The PDK used here is ASAP7 with modified .lib files: the timing, capacitance and power values were changed, while the .lef, .gds and wire RC files are unchanged. All results below are for the modified .lib, and differ from what the original PDK gives.

==> src/rtl/ff_d_pipe_pkg.sv <==
// ---------------------------------------------------------------------------
// ff_d_pipe_pkg
//   Shared definitions for the ff_d_pipe register pipeline.
//   - COLLAPSE mode encodings (bubble-collapsing vs. lockstep advance)
//   - clog2 helper used to size the occupancy counter
// ---------------------------------------------------------------------------
package ff_d_pipe_pkg;

  // Pipeline advance modes selected by the COLLAPSE parameter.
  localparam int COLLAPSE_LOCKSTEP = 0;  // all stages move together
  localparam int COLLAPSE_BUBBLE   = 1;  // each stage has its own ready

  // Mirrors the mode encoding as a type for code that carries it as a signal.
  typedef enum logic {
    MODE_LOCKSTEP = 1'b0,
    MODE_BUBBLE   = 1'b1
  } collapse_mode_e;

  // Ceiling log2, usable in constant expressions (port widths).
  // clog2(1) = 0, clog2(2) = 1, clog2(4) = 2, clog2(5) = 3.
  function automatic int clog2(input int value);
    int result;
    int remain;
    result = 0;
    remain = value - 1;
    while (remain > 0) begin
      result = result + 1;
      remain = remain >> 1;
    end
    return result;
  endfunction

endpackage : ff_d_pipe_pkg

==> src/rtl/ff_d_pipe_stage.sv <==
// ---------------------------------------------------------------------------
// ff_d_pipe_stage
//   One pipeline slot: a valid flag plus a payload register.
//
//   Ports
//     clk       rising-edge clock
//     rst_n     asynchronous active-low reset (valid=0, data=RST_DATA)
//     syn_rst   synchronous flush, same effect as reset on the next edge
//     load      slot accepts the value presented on valid_in/data_in
//     valid_in  incoming valid flag (0 loads a bubble)
//     data_in   incoming payload
//     valid     slot holds valid data
//     data      slot payload
// ---------------------------------------------------------------------------
module ff_d_pipe_stage
  import ff_d_pipe_pkg::*;
#(
  parameter int                  DATA_LEN = 1,
  parameter logic [DATA_LEN-1:0] RST_DATA = '0
) (
  input  logic                clk,
  input  logic                rst_n,
  input  logic                syn_rst,
  input  logic                load,
  input  logic                valid_in,
  input  logic [DATA_LEN-1:0] data_in,
  output logic                valid,
  output logic [DATA_LEN-1:0] data
);

  logic                valid_reg;
  logic [DATA_LEN-1:0] data_reg;

  // The payload register is only enabled when a real item arrives; a bubble
  // moving in updates the valid flag alone, so data never toggles for nothing.
  always_ff @(posedge clk or negedge rst_n) begin
    if (!rst_n) begin
      valid_reg <= 1'b0;
      data_reg  <= RST_DATA;
    end else if (syn_rst) begin
      valid_reg <= 1'b0;
      data_reg  <= RST_DATA;
    end else begin
      if (load) begin
        valid_reg <= valid_in;
      end
      if (load && valid_in) begin
        data_reg <= data_in;
      end
    end
  end

  assign valid = valid_reg;
  assign data  = data_reg;

endmodule : ff_d_pipe_stage

==> src/rtl/ff_d_pipe.sv <==
// ---------------------------------------------------------------------------
// ff_d_pipe
//   Valid/ready register pipeline of STAGES slots.
//   COLLAPSE=1: each slot loads when it is empty or its successor moves, so
//               bubbles are squeezed out under backpressure.
//   COLLAPSE=0: all slots advance together when the output is empty or
//               being accepted.
//
//   Ports
//     clk        rising-edge clock
//     rst_n      asynchronous active-low reset
//     syn_rst    synchronous flush of every slot and the counter
//     in_valid   upstream item present
//     in_ready   pipeline accepts an item this cycle
//     data_in    upstream payload
//     out_valid  last slot holds an item
//     out_ready  downstream accepts the item
//     data_out   last-slot payload
//     count      number of occupied slots
// ---------------------------------------------------------------------------
module ff_d_pipe
  import ff_d_pipe_pkg::*;
#(
  parameter int                  DATA_LEN = 1,
  parameter int                  STAGES   = 2,
  parameter logic [DATA_LEN-1:0] RST_DATA = '0,
  parameter int                  COLLAPSE = 1
) (
  input  logic                         clk,
  input  logic                         rst_n,
  input  logic                         syn_rst,
  input  logic                         in_valid,
  output logic                         in_ready,
  input  logic [DATA_LEN-1:0]          data_in,
  output logic                         out_valid,
  input  logic                         out_ready,
  output logic [DATA_LEN-1:0]          data_out,
  output logic [clog2(STAGES+1)-1:0]   count
);

  localparam int            CW        = clog2(STAGES + 1);
  localparam logic [CW-1:0] COUNT_MAX = CW'(STAGES);

  // Elaboration-time parameter sanity.
  if (STAGES < 1 || STAGES > 16) begin : g_bad_stages
    $error("ff_d_pipe: STAGES must be within 1..16");
  end
  if (COLLAPSE != COLLAPSE_BUBBLE && COLLAPSE != COLLAPSE_LOCKSTEP) begin : g_bad_mode
    $error("ff_d_pipe: COLLAPSE must be 0 or 1");
  end

  logic [STAGES-1:0]   stage_valid;
  logic [DATA_LEN-1:0] stage_data [STAGES];

  // ready_chain[i] is the load enable of slot i; the extra top entry is the
  // downstream ready, i.e. the "load" of the consumer behind the last slot.
  logic [STAGES:0]     ready_chain;

  logic                in_xfer;
  logic                out_xfer;
  logic [CW-1:0]       count_reg;

  assign ready_chain[STAGES] = out_ready;

  assign out_valid = stage_valid[STAGES-1];
  assign data_out  = stage_data[STAGES-1];

  // Flush wins over everything: nothing is accepted while syn_rst is high.
  assign in_ready  = ready_chain[0] && !syn_rst;
  assign in_xfer   = in_valid && in_ready;
  assign out_xfer  = out_valid && out_ready;

  genvar gi;
  generate
    for (gi = 0; gi < STAGES; gi++) begin : g_stage
      logic                valid_feed;
      logic [DATA_LEN-1:0] data_feed;

      if (gi == 0) begin : g_head
        // Only a completed handshake turns into a valid entry.
        assign valid_feed = in_xfer;
        assign data_feed  = data_in;
      end else begin : g_body
        assign valid_feed = stage_valid[gi-1];
        assign data_feed  = stage_data[gi-1];
      end

      if (COLLAPSE == COLLAPSE_BUBBLE) begin : g_bubble
        // Empty slot always loads; a full one loads only if its contents move on.
        assign ready_chain[gi] = !stage_valid[gi] || ready_chain[gi+1];
      end else begin : g_lockstep
        // Single global advance: the output is free or being consumed.
        assign ready_chain[gi] = !stage_valid[STAGES-1] || ready_chain[STAGES];
      end

      ff_d_pipe_stage #(
        .DATA_LEN (DATA_LEN),
        .RST_DATA (RST_DATA)
      ) u_stage (
        .clk      (clk),
        .rst_n    (rst_n),
        .syn_rst  (syn_rst),
        .load     (ready_chain[gi]),
        .valid_in (valid_feed),
        .data_in  (data_feed),
        .valid    (stage_valid[gi]),
        .data     (stage_data[gi])
      );
    end
  endgenerate

  // Occupancy counter tracks handshakes on both ends. The bound checks can
  // never trip with the handshake rules above; they keep the counter
  // saturating should a caller violate valid/ready semantics.
  always_ff @(posedge clk or negedge rst_n) begin
    if (!rst_n) begin
      count_reg <= '0;
    end else if (syn_rst) begin
      count_reg <= '0;
    end else if (in_xfer && !out_xfer && count_reg != COUNT_MAX) begin
      count_reg <= count_reg + CW'(1);
    end else if (!in_xfer && out_xfer && count_reg != '0) begin
      count_reg <= count_reg - CW'(1);
    end
  end

  assign count = count_reg;

endmodule : ff_d_pipe
==> config.mk <==
export PLATFORM = asap7
export DESIGN_NAME = ff_d_pipe
export DESIGN_NICKNAME = d
export VERILOG_FILES = /design/src/rtl/ff_d_pipe_pkg.sv /design/src/rtl/ff_d_pipe_stage.sv /design/src/rtl/ff_d_pipe.sv
export SDC_FILE = /design/constraint.sdc
export NUM_CORES = 1
export LEC_CHECK = 0
export ABC_AREA = 0
export ABC_CLOCK_PERIOD_IN_PS = 620
export BUFFER_PORTS_ARGS = -buffer_cell BUFx2_ASAP7_75t_R
export CORE_AREA = 1 1 5.1 5.3
export CORNER = WC
export CTS_CLUSTER_DIAMETER = 50
export DETAILED_ROUTE_END_ITERATION = 6
export DIE_AREA = 0 0 6.1 6.3
export PLACE_DENSITY = 0.61
export SETUP_SLACK_MARGIN = 5.0
export SLEW_MARGIN = 30
export SYNTH_ARGS = -nofsm -noshare
export SYNTH_HDL_FRONTEND = slang
export SYNTH_SLANG_ARGS = --single-unit
export WC_NLDM_LIB_FILES = /design/modified/asap7sc7p5t_AO_RVT_SS_nldm_211120.lib /design/modified/asap7sc7p5t_INVBUF_RVT_SS_nldm_220122.lib /design/modified/asap7sc7p5t_OA_RVT_SS_nldm_211120.lib /design/modified/asap7sc7p5t_SIMPLE_RVT_SS_nldm_211120.lib /design/modified/asap7sc7p5t_SEQ_RVT_SS_nldm_220123.lib
==> constraint.sdc <==
# times in ps, capacitances in fF
create_clock -name clk -period 620 [get_ports clk]
set_input_delay 31 -clock clk [delete_from_list [all_inputs] [get_ports clk]]
set_output_delay 31 -clock clk [all_outputs]
set_load 5 [all_outputs]
==> asap7_excerpts/config.mk <==
# Some lines of asap7/config.mk
# The design's config.mk overrides what is set with ?=.
export DONT_USE_CELLS          = *x1p*_ASAP7* *xp*_ASAP7*
export DONT_USE_CELLS          += SDF* ICG*
export IO_PLACER_H             ?= M4
export IO_PLACER_V             ?= M5
export MIN_ROUTING_LAYER       ?= M2
export MIN_CLK_ROUTING_LAYER   ?= M4
export MAX_ROUTING_LAYER       ?= M7
==> asap7_excerpts/tech.lef <==
# Some lines of asap7/lef/asap7_tech_1x_201209.lef
LAYER M2
  TYPE ROUTING ;
  DIRECTION HORIZONTAL ;
  WIDTH 0.018 ;
  PITCH 0.045 0.036 ;
END M2
LAYER M3
  TYPE ROUTING ;
  DIRECTION VERTICAL ;
  PITCH 0.036 ;
  WIDTH 0.018 ;
END M3
LAYER M4
  TYPE ROUTING ;
  DIRECTION HORIZONTAL ;
  PITCH 0.048 ;
  WIDTH 0.024 ;
END M4
LAYER M5
  TYPE ROUTING ;
  DIRECTION VERTICAL ;
  PITCH 0.048 ;
  WIDTH 0.024 ;
END M5
LAYER M6
  TYPE ROUTING ;
  DIRECTION HORIZONTAL ;
  PITCH 0.064 ;
  WIDTH 0.032 ;
END M6
LAYER M7
  TYPE ROUTING ;
  DIRECTION VERTICAL ;
  PITCH 0.064 ;
  WIDTH 0.032 ;
  TYPE ROUTING ;
  DIRECTION VERTICAL ;
END M7
# Some lines of asap7/lef/asap7sc7p5t_28_R_1x_220121a.lef
SITE asap7sc7p5t
  CLASS CORE ;
  SIZE 0.054 BY 0.270 ;
END asap7sc7p5t
==> asap7_excerpts/setRC.tcl <==
# Some lines of asap7/setRC.tcl
# Resistance in kohm and capacitance in fF, per um of wire. Final timing uses extracted values instead.
set_layer_rc -layer M2 -resistance 4.62311E-02 -capacitance 1.84542E-01
set_layer_rc -layer M3 -resistance 3.63251E-02 -capacitance 1.53955E-01
set_layer_rc -layer M4 -resistance 2.03083E-02 -capacitance 1.89434E-01
set_layer_rc -layer M5 -resistance 1.93005E-02 -capacitance 1.71593E-01
set_layer_rc -layer M6 -resistance 1.18619E-02 -capacitance 1.76146E-01
set_layer_rc -layer M7 -resistance 1.25311E-02 -capacitance 1.47030E-01
set_wire_rc -signal -resistance 3.23151E-02 -capacitance 1.73323E-01
set_wire_rc -clock -resistance 5.13971E-02 -capacitance 1.44549E-01
==> asap7_excerpts/modified/cells.lib <==
/* modified .lib: these are not the original PDK's values */
/* Excerpt of the modified library that the flow read. It holds, for a selection of cell families,
   the type with the most instances after synthesis of the first run. Some cells of the worst setup
   path after synthesis of the first run are included. Some of that path's arcs have their delay
   table, with only the index points near the path's slews and loads. Where several tables fit an
   arc's edges, the slowest sets its delay; tables that set no delay on this path are left out. The
   other tables are samples, cut to their first index points. Units and nominal conditions, the same
   in each file, are given once. Other cells, attributes and tables are omitted. */
/* /design/modified/asap7sc7p5t_AO_RVT_SS_nldm_211120.lib (modified) */
library (asap7sc7p5t_AO_RVT_SS_nldm_211120) {
  delay_model : table_lookup;
  capacitive_load_unit (1,ff);
  leakage_power_unit : "1pW";
  time_unit : "1ps";
  voltage_unit : "1V";
  input_threshold_pct_fall : 50;
  input_threshold_pct_rise : 50;
  nom_voltage : 0.63;
  output_threshold_pct_fall : 50;
  output_threshold_pct_rise : 50;
  slew_lower_threshold_pct_fall : 10;
  slew_lower_threshold_pct_rise : 10;
  slew_upper_threshold_pct_fall : 90;
  slew_upper_threshold_pct_rise : 90;
  lu_table_template (delay_template_7x7_x1) {
    variable_1 : input_net_transition;
    variable_2 : total_output_net_capacitance;
  }
  cell (AO21x1_ASAP7_75t_R) {
    area : 0.08748;
    leakage_power () {
      value : 1595.57;
    }
    pin (Y) {
      direction : output;
      function : "(A1 * A2) + (B)";
      timing () {
        related_pin : "B";
        timing_sense : positive_unate;
        timing_type : combinational;
        when : "(!A1 * A2)";
        cell_rise (delay_template_7x7_x1) {
          index_1 ("10, 20");
          index_2 ("0.72, 1.44, 2.88");
          values ( \
            "17.4001, 21.3915, 29.028", \
            "20.2529, 24.2407, 31.9052" \
          );
        }
      }
    }
    pin (A1) {
      direction : input;
      capacitance : 0.39617;
    }
    pin (A2) {
      direction : input;
      capacitance : 0.406754;
    }
    pin (B) {
      direction : input;
      capacitance : 0.407439;
    }
  }
}
/* /design/modified/asap7sc7p5t_INVBUF_RVT_SS_nldm_220122.lib (modified) */
library (asap7sc7p5t_INVBUF_RVT_SS_nldm_211120) {
  lu_table_template (delay_template_7x7_x1) {
    variable_1 : input_net_transition;
    variable_2 : total_output_net_capacitance;
  }
  cell (BUFx2_ASAP7_75t_R) {
    area : 0.0729;
    leakage_power () {
      value : 2357.38;
    }
    pin (Y) {
      direction : output;
      function : "A";
    }
    pin (A) {
      direction : input;
      capacitance : 0.53689;
    }
  }
  cell (BUFx3_ASAP7_75t_R) {
    area : 0.08748;
    pin (Y) {
      direction : output;
      function : "A";
      timing () {
        related_pin : "A";
        timing_sense : positive_unate;
        timing_type : combinational;
        cell_rise (delay_template_7x7_x1) {
          index_1 ("10, 20");
          index_2 ("1.44, 2.88");
          values ( \
            "17.0709, 19.8149", \
            "19.8145, 22.5403" \
          );
        }
      }
    }
    pin (A) {
      direction : input;
      capacitance : 0.622969;
    }
  }
  cell (INVx1_ASAP7_75t_R) {
    area : 0.04374;
    leakage_power () {
      value : 883.947;
    }
    pin (Y) {
      direction : output;
      function : "!A";
    }
    pin (A) {
      direction : input;
      capacitance : 0.509314;
    }
  }
  cell (INVx2_ASAP7_75t_R) {
    area : 0.05832;
    pin (Y) {
      direction : output;
      function : "!A";
      timing () {
        related_pin : "A";
        timing_sense : negative_unate;
        timing_type : combinational;
        cell_rise (delay_template_7x7_x1) {
          index_1 ("40, 80");
          index_2 ("5.76, 11.52");
          values ( \
            "26.4001, 39.7861", \
            "35.8453, 51.0534" \
          );
        }
      }
    }
    pin (A) {
      direction : input;
      capacitance : 0.976237;
    }
  }
}
/* /design/modified/asap7sc7p5t_OA_RVT_SS_nldm_211120.lib (modified) */
library (asap7sc7p5t_OA_RVT_SS_nldm_211120) {
  lu_table_template (delay_template_7x7_x1) {
    variable_1 : input_net_transition;
    variable_2 : total_output_net_capacitance;
  }
  cell (OA21x2_ASAP7_75t_R) {
    area : 0.10206;
    leakage_power () {
      value : 1896.72;
    }
    pin (Y) {
      direction : output;
      function : "(A1 * B) + (A2 * B)";
      timing () {
        related_pin : "A1";
        timing_sense : positive_unate;
        timing_type : combinational;
        cell_rise (delay_template_7x7_x1) {
          index_1 ("5, 10, 20");
          index_2 ("1.44, 2.88");
          values ( \
            "35.9348, 42.8394", \
            "37.7568, 44.6709", \
            "41.865, 48.7462" \
          );
        }
      }
    }
    pin (A1) {
      direction : input;
      capacitance : 0.420664;
    }
    pin (A2) {
      direction : input;
      capacitance : 0.445198;
    }
    pin (B) {
      direction : input;
      capacitance : 0.435919;
    }
  }
}
/* /design/modified/asap7sc7p5t_SIMPLE_RVT_SS_nldm_211120.lib (modified) */
library (asap7sc7p5t_SIMPLE_RVT_SS_nldm_211120) {
  lu_table_template (delay_template_7x7_x1) {
    variable_1 : input_net_transition;
    variable_2 : total_output_net_capacitance;
  }
  power_lut_template (power_template_7x7_x1) {
    variable_1 : input_transition_time;
    variable_2 : total_output_net_capacitance;
  }
  cell (AND4x1_ASAP7_75t_R) {
    area : 0.10206;
    leakage_power () {
      value : 1577.08;
    }
    pin (Y) {
      direction : output;
      function : "(A * B * C * D)";
      timing () {
        related_pin : "A";
        timing_sense : positive_unate;
        timing_type : combinational;
        cell_rise (delay_template_7x7_x1) {
          index_1 ("40, 80");
          index_2 ("0.72, 1.44, 2.88");
          values ( \
            "46.4401, 52.6061, 63.0492", \
            "55.7808, 62.154, 72.8495" \
          );
        }
      }
      timing () {
        related_pin : "D";
        timing_sense : positive_unate;
        timing_type : combinational;
        cell_rise (delay_template_7x7_x1) {
          index_1 ("20, 40, 80");
          index_2 ("0.72, 1.44, 2.88");
          values ( \
            "44.571, 50.8286, 61.3733", \
            "47.7993, 54.024, 64.5368", \
            "52.9813, 59.419, 70.1257" \
          );
        }
      }
      internal_power () {
        related_pin : "D";
        rise_power (power_template_7x7_x1) {
          index_1 ("5, 10, 20");
          index_2 ("0.72, 1.44");
          values ( \
            "0.144195, 0.148186", \
            "0.140943, 0.144557", \
            "0.13606, 0.139731" \
          );
        }
      }
    }
    pin (A) {
      direction : input;
      capacitance : 0.530939;
    }
    pin (B) {
      direction : input;
      capacitance : 0.490503;
    }
    pin (C) {
      direction : input;
      capacitance : 0.487017;
    }
    pin (D) {
      direction : input;
      capacitance : 0.505422;
    }
  }
  cell (NAND2x1_ASAP7_75t_R) {
    area : 0.08748;
    leakage_power () {
      value : 1152.49;
    }
    pin (Y) {
      direction : output;
      function : "(!A) + (!B)";
      timing () {
        related_pin : "A";
        timing_sense : negative_unate;
        timing_type : combinational;
        cell_rise (delay_template_7x7_x1) {
          index_1 ("5, 10, 20");
          index_2 ("0.72, 1.44");
          values ( \
            "12.9827, 17.0994", \
            "14.4088, 18.5608", \
            "17.4771, 21.6039" \
          );
        }
      }
    }
    pin (A) {
      direction : input;
      capacitance : 0.980393;
    }
    pin (B) {
      direction : input;
      capacitance : 0.979911;
    }
  }
  cell (NOR3x1_ASAP7_75t_R) {
    area : 0.16038;
    leakage_power () {
      value : 2138.03;
    }
    pin (Y) {
      direction : output;
      function : "(!A * !B * !C)";
      timing () {
        related_pin : "A";
        timing_sense : negative_unate;
        timing_type : combinational;
        cell_rise (delay_template_7x7_x1) {
          index_1 ("5, 10, 20");
          index_2 ("0.72, 1.44, 2.88");
          values ( \
            "15.9807, 21.5183, 32.2864", \
            "17.2063, 22.8039, 33.6303", \
            "20.197, 25.6394, 36.5856" \
          );
        }
      }
    }
    pin (A) {
      direction : input;
      capacitance : 0.878022;
    }
    pin (B) {
      direction : input;
      capacitance : 0.851112;
    }
    pin (C) {
      direction : input;
      capacitance : 0.819077;
    }
  }
  cell (OR3x1_ASAP7_75t_R) {
    area : 0.08748;
    leakage_power () {
      value : 769.114;
    }
    pin (Y) {
      direction : output;
      function : "(A) + (B) + (C)";
      timing () {
        related_pin : "A";
        timing_sense : positive_unate;
        timing_type : combinational;
        cell_rise (delay_template_7x7_x1) {
          index_1 ("5, 10");
          index_2 ("0.72, 1.44");
          values ( \
            "13.6681, 17.1307", \
            "14.9072, 18.3868" \
          );
        }
      }
      internal_power () {
        related_pin : "C";
        rise_power (power_template_7x7_x1) {
          index_1 ("5, 10");
          index_2 ("0.72, 1.44, 2.88");
          values ( \
            "0.134659, 0.139489, 0.143299", \
            "0.131968, 0.136799, 0.140865" \
          );
        }
      }
    }
    pin (A) {
      direction : input;
      capacitance : 0.455819;
    }
    pin (B) {
      direction : input;
      capacitance : 0.424049;
    }
    pin (C) {
      direction : input;
      capacitance : 0.424482;
    }
  }
  cell (TIEHIx1_ASAP7_75t_R) {
    area : 0.04374;
    leakage_power () {
      value : 1.03824;
    }
    pin (H) {
      direction : output;
      function : "1";
    }
  }
}
/* /design/modified/asap7sc7p5t_SEQ_RVT_SS_nldm_220123.lib (modified) */
library (asap7sc7p5t_SEQ_RVT_SS_nldm_220123) {
  lu_table_template (delay_template_7x7) {
    variable_1 : input_net_transition;
    variable_2 : total_output_net_capacitance;
  }
  power_lut_template (passive_power_template_7x1) {
    variable_1 : input_transition_time;
  }
  cell (DFFASRHQNx1_ASAP7_75t_R) {
    area : 0.37908;
    leakage_power () {
      value : 4685.14;
    }
    pin (QN) {
      direction : output;
      function : "IQN";
      timing () {
        related_pin : "CLK";
        timing_sense : non_unate;
        timing_type : rising_edge;
        cell_fall (delay_template_7x7) {
          index_1 ("5, 10");
          index_2 ("0.72, 1.44, 2.88, 5.76");
          values ( \
            "77.1315, 86.1105, 99.7382, 119.466", \
            "78.8903, 87.8895, 101.52, 121.235" \
          );
        }
      }
    }
    pin (CLK) {
      direction : input;
      capacitance : 0.451341;
      internal_power () {
        when : "(!D * !RESETN * !SETN * !QN)";
        rise_power (passive_power_template_7x1) {
          index_1 ("5, 10, 20");
          values ( \
            "0.367224, 0.364504, 0.360196" \
          );
        }
      }
    }
    pin (D) {
      direction : input;
      capacitance : 0.548923;
    }
    pin (RESETN) {
      direction : input;
      capacitance : 0.732186;
    }
    pin (SETN) {
      direction : input;
      capacitance : 1.06747;
    }
    ff (IQN,IQNN) {
      clear : "!SETN";
      clocked_on : "CLK";
      next_state : "!D";
      preset : "!RESETN";
    }
  }
}
# results with the modified .lib
# [Cells and area after synthesis of the first run, for the excerpt's cell types]
[synth_cell_usage] cell="DFFASRHQNx1" count=6 area_um2=2.274
[synth_cell_usage] cell="INVx1" count=6 area_um2=0.262
[synth_cell_usage] cell="OR3x1" count=5 area_um2=0.437
[synth_cell_usage] cell="AND4x1" count=4 area_um2=0.408
[synth_cell_usage] cell="OA21x2" count=3 area_um2=0.306
[synth_cell_usage] cell="BUFx2" count=3 area_um2=0.219
[synth_cell_usage] cell="INVx2" count=3 area_um2=0.175
[synth_cell_usage] cell="AO21x1" count=2 area_um2=0.175
[synth_cell_usage] cell="NOR3x1" count=1 area_um2=0.160
[synth_cell_usage] cell="BUFx3" count=1 area_um2=0.087
[synth_cell_usage] cell="NAND2x1" count=1 area_um2=0.087
[synth_cell_usage] cell="TIEHIx1" count=1 area_um2=0.044
[synth_cell_usage] cell="types not in the excerpt (7)" count=10 area_um2=1.050
[synth_cell_usage] cell="all cells" count=46 area_um2=5.686

# [Worst setup path after synthesis of the first run, arc by arc]
# Ideal clock, no wire load.
[synth_path_start] path_kind="reg-to-reg" launch_clk_at_ps=0.0
[synth_arcs] cell="DFFASRHQNx1" pins="CLK -> QN" edges="rise -> fall" input_transition_ps=0.0 fanout=5 load_cap_fF=2.81 cell_delay_ps=97.3
[synth_arcs] cell="INVx2" pins="A -> Y" edges="fall -> rise" input_transition_ps=57.0 fanout=4 load_cap_fF=6.52 cell_delay_ps=32.3
[synth_arcs] cell="AND4x1" pins="A -> Y" edges="rise -> rise" input_transition_ps=42.1 fanout=2 load_cap_fF=0.84 cell_delay_ps=47.9
[synth_arcs] cell="AND4x1" pins="D -> Y" edges="rise -> rise" input_transition_ps=23.9 fanout=1 load_cap_fF=0.40 cell_delay_ps=42.5
[synth_arcs] cell="AO21x1" pins="B -> Y" edges="rise -> rise" input_transition_ps=18.1 fanout=1 load_cap_fF=0.62 cell_delay_ps=19.2
[synth_arcs] cell="BUFx3" pins="A -> Y" edges="rise -> rise" input_transition_ps=14.0 fanout=1 load_cap_fF=0.55 cell_delay_ps=16.5
[synth_path_end] arrival_time_ps=255.7 required_ps=589.1 path_slack_ps=333.5

# results with the modified .lib
==> results of run 1 <==
==> layout by cell type (no fill, tap or decap) <==
| cell type | n |
|---|---|
| AND2x2 | 1 |
| AND3x1 | 1 |
| AND4x1 | 4 |
| AND5x1 | 2 |
| AO21x1 | 2 |
| AO32x1 | 1 |
| BUFx2 | 16 |
| DFFASRHQNx1 | 6 |
| INVx1 | 6 |
| INVx2 | 3 |
| NAND2x1 | 1 |
| NOR2x1 | 1 |
| NOR3x1 | 1 |
| OA21x2 | 3 |
| OAI21x1 | 2 |
| OR3x1 | 5 |
| OR4x1 | 2 |
| TIEHIx1 | 6 |
==> per-layer routing <==
metal / part of all wire / track usage
M2: 0.33 / 0.08033
M7: 0 / 0
M4: 0.11 / 0.02867
M5: 0.060 / 0.02176
M6: 0 / 0
M3: 0.48 / 0.07404
==> cells by family after synthesis <==
| logic type | share of synthesized area |
|---|---|
| and+or+nand+nor | 0.3154 |
| DFF | 0.4000 |
| other | 0.007692 |
| buffers and inverters | 0.1308 |
| AOI/OAI and AO/OA | 0.1462 |
==> final timing paths <==
check / start / to / slack (ps) / cells after the start
worst max register to register: g_stage[1].u_stage.valid$_DFFE_PN0P_ / g_stage[0].u_stage.data$_DFFE_PN0P_ / 337 / 4
max in group asynchronous: rst_n / g_stage[1].u_stage.valid$_DFFE_PN0P_ / 566 / 4
worst max-delay path: g_stage[1].u_stage.valid$_DFFE_PN0P_ / in_ready / 335 / 3
worst min register to register: g_stage[1].u_stage.data$_DFFE_PN0P_ / g_stage[1].u_stage.data$_DFFE_PN0P_ / 102 / 4
min in group clk: syn_rst / g_stage[1].u_stage.data$_DFFE_PN0P_ / 15 / 3
worst min-delay path: rst_n / g_stage[0].u_stage.valid$_DFFE_PN0P_ / 13 / 3
==> repair_timing <==
action,4_1_cts,5_1_grt
hold buffers,3,0
resized for setup,0,0
endpoints found under the hold margin,6,0
==> power by group through the flow <==
stage	registers [mW]	clock network (mW)	logic, mW
after floorplan	0.0121	0	0.00463
after global placement	0.0122	0	0.00608
after detailed placement	0.0122	0	0.00605
after CTS	0.0121	0.00967	0.00645
after global routing	0.0121	0.0103	0.00670
final	0.0121	0.00952	0.00645
==> area by class of cell <==
cell class                 count  share of cell area
tie                            6             0.03435
tap                           30              0.1145
multi-input combinational     26              0.3435
sequential                     6              0.2977
inverter                       9             0.05725
clock buffer                   3             0.02863
timing repair buffer          13              0.1240
==> worst max-delay path, stage by stage, from the launching register on <==
cell and delay (ps):
DFFASRHQNx1 111, OR3x1 45, AND2x2 30, BUFx2 29
==> metrics by stage <==
| step | cell area (um^2) | hold slack, ps | util |
|---|---|---|---|
| finish | 7.640 | 13.44 | 0.4658 |
| global route | 7.640 | 11.11 | 0.4658 |
| CTS | 7.640 | 12.68 | 0.4658 |
| detailed placement | 7.203 | 24.77 | 0.4391 |
| global placement | 7.203 | 24.94 | 0.4391 |
| floorplan | 5.905 | 3.882 | - |
==> run_results.csv, run 1 <==
group,metric,value,unit
status,outcome,"finished, final reports clean",
setup_path,path_max_fanout,5,
global_route,grt_start_max_net_pins,11,
global_route,groute.usage.overall,0.04121,
yosys,synthTopCellsByCount,"DFFASRHQNx1, INVx1, OR3x1",
drt,ant_nets,0,
yosys,ys_types,19,
cts,cts.clk_slew.worst_paths,15,ps
yosys,syn-instance-count,46,
timing,drv_slew,0,
power_and_ir_drop,pwr-share-comb,0.230,
yosys,synth_top_area_frac,0.4000,
yosys,yosysTopAreaCell,"DFFASRHQNx1",
timing,period_share,0.4603,
setup_path,cp.required,589,ps
yosys,yosysSeqAreaShare,0.4000,
cts,clockRootBuffer,"BUFx2",
yosys,ys_warn_count,1,
drt,wirelength,117,um
drt,drt_first_iter_violations,0,
drt,drc,0,
finish,ff_latch_area,2.274,um^2
floorplanning,row_count,15,
timing,clock_skew,2.156,ps
place,dpl_worst_slack,340.9,ps
floorplanning,coreArea,16.40,um^2
finish,area_growth,34.36,%
timing,rsz0062_at_grt,"false",
global_route,grt_pass1_wl,190,um
drt,vias,507,
place,hpwl,87.50,um
finish,multi_input_area,2.624,um^2
yosys,synth-main-ff-cell,"DFFASRHQNx1",
drt,route.m4.wl,13,um
place,routabilityCongestion,0.4582,
power_and_ir_drop,power,0.02807,mW
drt,wl_m3,56,um
timing,setup_ws,334.6,ps
cts,numCtsBuffers,3,
power_and_ir_drop,p_sw,0.006724,mW
setup_path,crit_path_end_kind,"output port",
setup_path,arrival,254,ps
timing,min_period,285.4,ps
global_route,grt_overflow,0,
finish,final_cells,93,
floorplanning,die_w,6.100,um
floorplanning,die_area,38.43,um^2
power_and_ir_drop,p_sw_frac,0.2395,
timing,setup_violations,0,
drt,first_pass_iters,1,
power_and_ir_drop,internal_power,0.02127,mW
drt,drt-wirelength-per-cell,1.258,um
yosys,avgSynthCellArea,0.1236,um^2
yosys,syn_area,5.686,um^2
floorplanning,die_y,6.300,um
place,io_buffer_count,10,
cts,clk_latency,38,ps
cts,cts.sinks,6,
finish,fillerInstances,102,
power_and_ir_drop,p_seq_frac,0.431,
finish,nets,71,
hold_path,min_path_type,"in2async",
cts,cts-htree-levels,1,
cts,cts_setup_buffers,0,
timing,hold_violations,0,
flow_run,maxCapViolCount,0,
finish,drive_above_1_share,0.3651,
yosys,netlist_top_cells_area,"DFFASRHQNx1, OR3x1, AND4x1, OA21x2, INVx1",
global_route,grt_pass1_vias,468,
timing,max_slew_margin,0.7606,
power_and_ir_drop,power_density,3674,mW/mm^2
power_and_ir_drop,clkPwrFrac,0.339,
floorplanning,io_pins,11,
cts,cts_tree,"built",
cts,clockBufferDepth,2,
timing,fmax,3504,MHz
setup_path,cp-start-kind,"register",
power_and_ir_drop,ir_drop,703.6,uV
timing,setup_tns,0,ps
floorplanning,start_util,0.3467,
timing,tightest_slew,76.61,ps
setup_path,path_class,"reg2out",
drt,m2_length,39,um
finish,num_antenna_cells,0,
yosys,postSynth.asyncResetShare,1.000,
place,place_inst,87,
yosys,synth_seq_cells,6,
power_and_ir_drop,p_leak,74.98,nW
drt,via_per_inst,5.452,
Power figures use the tool's default switching activity.
==> inputs of run 2 (changes only) <==
--- a/config.mk
+++ b/config.mk
@@ -6,7 +6,7 @@
 export NUM_CORES = 1
 export LEC_CHECK = 0
 export ABC_AREA = 0
-export ABC_CLOCK_PERIOD_IN_PS = 620
+export ABC_CLOCK_PERIOD_IN_PS = 270
 export BUFFER_PORTS_ARGS = -buffer_cell BUFx2_ASAP7_75t_R
 export CORE_AREA = 1 1 5.1 5.3
 export CORNER = WC
==> constraint.sdc (replaced) <==
# times in ps, capacitances in fF
create_clock -name clk -period 270 [get_ports clk]
set_input_delay 13.5 -clock clk [delete_from_list [all_inputs] [get_ports clk]]
set_output_delay 13.5 -clock clk [all_outputs]
set_load 5 [all_outputs]
# results with the modified .lib
==> run 2 against run 1 <==
  * Count of clock-buffer cells in the layout did not move
  * Critical path depth up 2
  * Via count shrank 0.99%
  * Flip-flop and latch count did not move
  * Critical endpoint is now count[1]$_DFFE_PN0P_
  * Clock skew barely moved
  * Cell area up 5.2%
  * Clock power grew 130%
  * Non-clock buffer count is 5 higher
  * First-iteration DRC count up 1
  * Combinational power grew to 2.7 times the previous value
  * Sequential power increased by 120%
  * Largest power group unchanged
  * Largest cell class unchanged
  * Die area is the same
==> run_results.csv, run 2 (synthesis gave the netlist of run 1 again) <==
group,metric,value,unit
power_and_ir_drop,internal_power,0.05049,mW
drt,drc,0,
setup_path,path_class,"reg2reg",
floorplanning,die_y,6.300,um
cts,cts.sinks,6,
power_and_ir_drop,pwr-share-comb,0.261,
finish,fillerInstances,103,
cts,cts-htree-levels,1,
power_and_ir_drop,p_leak,83.09,nW
drt,via_per_inst,5.122,
cts,cts_tree,"built",
global_route,grt_overflow,0,
hold_path,holdPathStages,4,
cts,numCtsBuffers,3,
power_and_ir_drop,p_seq_frac,0.412,
drt,vias,502,
power_and_ir_drop,p_sw,0.01529,mW
floorplanning,row_count,15,
finish,final_cell_mix,"BUFx2, INVx1, DFFASRHQNx1, TIEHIx1, OR3x1",
status,outcome,"finished, final reports clean",
place,routabilityCongestion,0.4578,
power_and_ir_drop,ir_drop,1789,uV
drt,drt-wirelength-per-cell,1.153,um
drt,m2_length,39,um
place,io_buffer_count,10,
setup_path,cp-start-kind,"register",
flow_run,maxCapViolCount,0,
hold_path,min_path_type,"in2reg",
setup_path,cp.required,276,ps
timing,hold_violations,0,
drt,wirelength,113,um
floorplanning,io_pins,11,
floorplanning,die_w,6.100,um
drt,route.m4.wl,8,um
cts,clockBufferDepth,2,
global_route,grt_pass1_wl,186,um
cts,cts.clk_slew.worst_paths,14,ps
timing,setup_tns,0,ps
timing,tightest_slew,52.61,ps
setup_path,reg2regPathDepth,5,
finish,nets,76,
timing,drv_slew,0,
drt,first_pass_iters,2,
setup_path,path_max_fanout,5,
setup_path,arrival,268,ps
finish,ff_latch_area,2.274,um^2
cts,clockRootBuffer,"BUFx2",
drt,wl_m3,57,um
power_and_ir_drop,clkPwrFrac,0.327,
timing,clock_skew,2.194,ps
finish,num_antenna_cells,0,
finish,layout_commonest_cell,"BUFx2",
power_and_ir_drop,p_sw_frac,0.2321,
finish,area_growth,41.29,%
drt,ant_nets,0,
cts,clk_latency,37,ps
global_route,grt_pass1_vias,482,
finish,multi_input_area,2.624,um^2
place,hpwl,92.70,um
drt,drt_first_iter_violations,1,
global_route,groute.usage.overall,0.03971,
floorplanning,die_area,38.43,um^2
timing,rsz0062_at_grt,"true",
timing,period_share,0.9725,
timing,fmax,3808,MHz
floorplanning,coreArea,16.40,um^2
timing,setup_violations,0,
power_and_ir_drop,power_density,8199,mW/mm^2
global_route,grt_start_max_net_pins,11,
timing,max_slew_margin,0.8356,
floorplanning,start_util,0.3467,
setup_path,crit_path_end_kind,"register",
power_and_ir_drop,power,0.06587,mW
finish,drive_above_1_share,0.4118,
timing,min_period,262.6,ps
run 2: path summary, 6_finish.rpt:
path,endpoint,startpoint,slack (ps)
worst max-delay path,count[1]$_DFFE_PN0P_,g_stage[1].u_stage.valid$_DFFE_PN0P_,7
worst min-delay path,g_stage[1].u_stage.data$_DFFE_PN0P_,syn_rst,13
worst max register to register,count[1]$_DFFE_PN0P_,g_stage[1].u_stage.valid$_DFFE_PN0P_,7
worst min register to register,g_stage[1].u_stage.data$_DFFE_PN0P_,g_stage[1].u_stage.data$_DFFE_PN0P_,99
max in group asynchronous,g_stage[0].u_stage.data$_DFFE_PN0P_,rst_n,240
min in group asynchronous,g_stage[0].u_stage.valid$_DFFE_PN0P_,rst_n,14
run 2: power by group through the flow:
stage	registers (mW)	logic, mW	clock network (mW)
after floorplan	0.0278	0.0106	0
after detailed placement	0.0275	0.0156	0
after global placement	0.0275	0.0156	0
after CTS	0.0271	0.0171	0.0220
final	0.0271	0.0172	0.0216
after global routing	0.0272	0.0179	0.0226
run 2: repair_timing:
| action | in CTS | in global routing |
|---|---|---|
| hold buffers | 4 | 0 |
| gates resized for setup | 0 | 1 |
| pin swaps | 5 | 2 |
| hold endpoints to repair | 7 | 0 |
| endpoints found under the setup margin | 2 | 4 |
| setup buffers | 1 | 0 |
run 2: layout make-up:
cell class | instances | share of cell area
multi-input cells | 26 | 0.3267
tie cells | 6 | 0.03267
repair buffers | 18 | 0.1670
inverters | 9 | 0.05445
flip-flops and latches | 6 | 0.2831
clock buffers | 3 | 0.02722
well taps | 30 | 0.1089
run 2: stage by stage:
step | instance area [um^2] | instances | hold slack, ps | utilization | setup slack (ps)
after CTS | 8.019 | 98 | 12.44 | 0.4889 | 5.153
final | 8.034 | 98 | 12.87 | 0.4898 | 7.412
after floorplan | 5.905 | 51 | -13.62 | - | -15.55
after global routing | 8.034 | 98 | 13.53 | 0.4898 | 0.3613
after detailed placement | 7.436 | 90 | 7.272 | 0.4533 | 5.545
after global placement | 7.436 | 90 | 7.173 | 0.4533 | 5.835
run 2: critical path, cell delays in order (launching register included):
cell         delay [ps]
DFFASRHQNx1          76
BUFx3                25
OR3x1                23
AND4x1               44
AND4x1               42
AO21x1               20
run 2: routing by layer:
layer	GRT usage	up-vias	part of all wire
M1	-	197	-
M2	0.06522	266	0.35
M3	0.08055	27	0.50
M4	0.02752	12	0.071
M5	0.02176	0	0.062
M6	0	0	0
M7	0	-	0
==> inputs of run 3 (changes only) <==
--- a/config.mk
+++ b/config.mk
@@ -6,13 +6,14 @@
 export NUM_CORES = 1
 export LEC_CHECK = 0
 export ABC_AREA = 0
-export ABC_CLOCK_PERIOD_IN_PS = 270
+export ABC_CLOCK_PERIOD_IN_PS = 330
 export BUFFER_PORTS_ARGS = -buffer_cell BUFx2_ASAP7_75t_R
 export CORE_AREA = 1 1 5.1 5.3
 export CORNER = WC
 export CTS_CLUSTER_DIAMETER = 50
 export DETAILED_ROUTE_END_ITERATION = 6
 export DIE_AREA = 0 0 6.1 6.3
+export HOLD_SLACK_MARGIN = 15.0
 export PLACE_DENSITY = 0.61
 export SETUP_SLACK_MARGIN = 5.0
 export SLEW_MARGIN = 30
==> constraint.sdc (replaced) <==
# times in ps, capacitances in fF
create_clock -name clk -period 330 [get_ports clk]
set_input_delay 16.5 -clock clk [delete_from_list [all_inputs] [get_ports clk]]
set_output_delay 16.5 -clock clk [all_outputs]
set_load 5 [all_outputs]
# results with the modified .lib
==> run 3 against run 2 <==
  * Maximum frequency is 8.8% lower
  * Largest cell class unchanged
  * Combinational power is 26% lower
  * Sequential power is 16% lower
  * Die area stayed put
  * Highest routed layer unchanged
  * Power is 19% lower
  * First-iteration DRC count grew to 12 times the previous value
==> run_results.csv, run 3 (synthesis gave the netlist of run 1 again) <==
group,metric,value,unit
global_route,groute.usage.overall,0.03988,
setup_path,slowest_stage,"DFFASRHQNx1",
floorplanning,row_count,15,
cts,clk_latency,38,ps
drt,drc,0,
cts,clockBufferDepth,2,
setup_path,crit_path_end_kind,"register",
finish,drive_above_1_share,0.3939,
cts,numCtsBuffers,3,
drt,drt_first_iter_violations,12,
setup_path,r2r_start,"g_stage[1].u_stage.valid$_DFFE_PN0P_",
timing,hold_violations,0,
setup_path,cp.required,336,ps
timing,fmax,3475,MHz
place,hpwl,84.40,um
finish,final_cells,96,
timing,setup_ws,42.22,ps
global_route,grtUsagem2,0.07430,
drt,drt-wirelength-per-cell,1.219,um
drt,ant_nets,0,
global_route,grtUsagem4,0.02752,
place,dpl_worst_slack,49.55,ps
timing,clock_skew,3.043,ps
power_and_ir_drop,p_leak,78.52,nW
place,io_buffer_count,10,
setup_path,cp_cell_sequence,"NOR3x1 -> OR3x1 -> OAI21x1 -> OA21x2",
setup_path,cpPeakStageDelay,104,ps
global_route,grt_overflow,0,
timing,drv_slew,0,
finish,final_cell_mix,"BUFx2, INVx1, DFFASRHQNx1, TIEHIx1, OR3x1",
floorplanning,die_area,38.43,um^2
drt,wirelength,117,um
power_and_ir_drop,power_density,6826,mW/mm^2
cts,cts-htree-levels,1,
timing,max_slew_margin,0.7656,
global_route,grt_pass1_wl,189,um
setup_path,path_max_fanout,5,
power_and_ir_drop,ir_drop,1970,uV
cts,clockRootBuffer,"BUFx2",
floorplanning,die_w,6.100,um
global_route,grt_start_max_net_pins,11,
setup_path,path_delay_family,"flip-flops",
floorplanning,start_util,0.3467,
setup_path,crit_buf_inv,0,
drt,via_per_inst,5.458,
setup_path,arrival,294,ps
cts,cts.clk_slew.worst_paths,16,ps
cts,cts_tree,"built",
setup_path,path_class,"reg2reg",
drt,vias,524,
finish,num_antenna_cells,0,
timing,rsz0062_at_grt,"false",
finish,area_growth,38.21,%
hold_path,min_path_type,"in2async",
timing,period_share,0.8721,
timing,setup_violations,0,
timing,min_period,287.8,ps
drt,first_pass_iters,2,
setup_path,rr_endpoint,"g_stage[0].u_stage.data$_DFFE_PN0P_",
place,place_inst,87,
timing,fin_hold_ws,15.87,ps
floorplanning,coreArea,16.40,um^2
timing,tightest_slew,74.99,ps
setup_path,cp-start-kind,"register",
global_route,grt_pass1_vias,460,
setup_path,reg2regPathDepth,4,
setup_path,r2r_setup_slack,42,ps
global_route,top_usage_layer,"M3",
place,routabilityCongestion,0.4582,
flow_run,maxCapViolCount,0,
finish,layout_commonest_cell,"BUFx2",
floorplanning,die_y,6.300,um
global_route,grtUsagem3,0.07893,
status,outcome,"finished, final reports clean",
cts,cts.sinks,6,
timing,setup_tns,0,ps
finish,nets,74,
floorplanning,io_pins,11,
-- run 3: worst max-delay path by stage --
stage               depth (start not counted)                                  from  slack [ps]                                  end
floorplan                                   5                  count[0]$_DFFE_PN0P_          43                 count[1]$_DFFE_PN0P_
global placement                            4  g_stage[1].u_stage.valid$_DFFE_PN0P_          48  g_stage[0].u_stage.data$_DFFE_PN0P_
detailed placement                          4  g_stage[1].u_stage.valid$_DFFE_PN0P_          50  g_stage[0].u_stage.data$_DFFE_PN0P_
CTS                                         4  g_stage[1].u_stage.valid$_DFFE_PN0P_          44  g_stage[0].u_stage.data$_DFFE_PN0P_
global route                                4  g_stage[1].u_stage.valid$_DFFE_PN0P_          38  g_stage[0].u_stage.data$_DFFE_PN0P_
finish                                      4  g_stage[1].u_stage.valid$_DFFE_PN0P_          42  g_stage[0].u_stage.data$_DFFE_PN0P_
-- run 3: cell type report --
class | instances | area, um^2
fillers | 96 | 8.544
multi-input cells | 26 | 2.624
flip-flops and latches | 6 | 2.274
repair buffers | 16 | 1.166
well taps | 30 | 0.8748
inverters | 9 | 0.4374
tie cells | 6 | 0.2624
clock buffers | 3 | 0.2187
-- run 3: through the flow --
step	utilization	total power [mW]	instance area, um^2
floorplan	-	0.03143	5.905
global placement	0.4391	0.03433	7.203
detailed placement	0.4391	0.03420	7.203
CTS	0.4747	0.05345	7.786
global route	0.4791	0.05537	7.859
finish	0.4791	0.05365	7.859
-- run 3: worst register-to-register path, stage by stage, from the launching register on --
cell and delay [ps]:
DFFASRHQNx1 104, NOR3x1 45, OR3x1 47, OAI21x1 17
OA21x2 42
-- run 3: where the power goes --
part | internal, mW | switching [mW] | total [mW]
registers | 0.0215 | 0.00109 | 0.0227
logic | 0.00710 | 0.00561 | 0.0128
clock network | 0.0119 | 0.00631 | 0.0182
total | 0.0406 | 0.0130 | 0.0536
-- run 3: timing repair --
item | CTS | global route
hold buffers | 5 | 1
resized for setup | 0 | 0
setup buffers | 0 | 0
hold endpoints to repair | 7 | 1
-- run 3: layer usage --
metal / part of all wire / wire length [um]
M7: 0 / 0
M6: 0 / 0
M5: 0.051 / 6
M4: 0.10 / 12
M3: 0.50 / 59
M2: 0.32 / 38
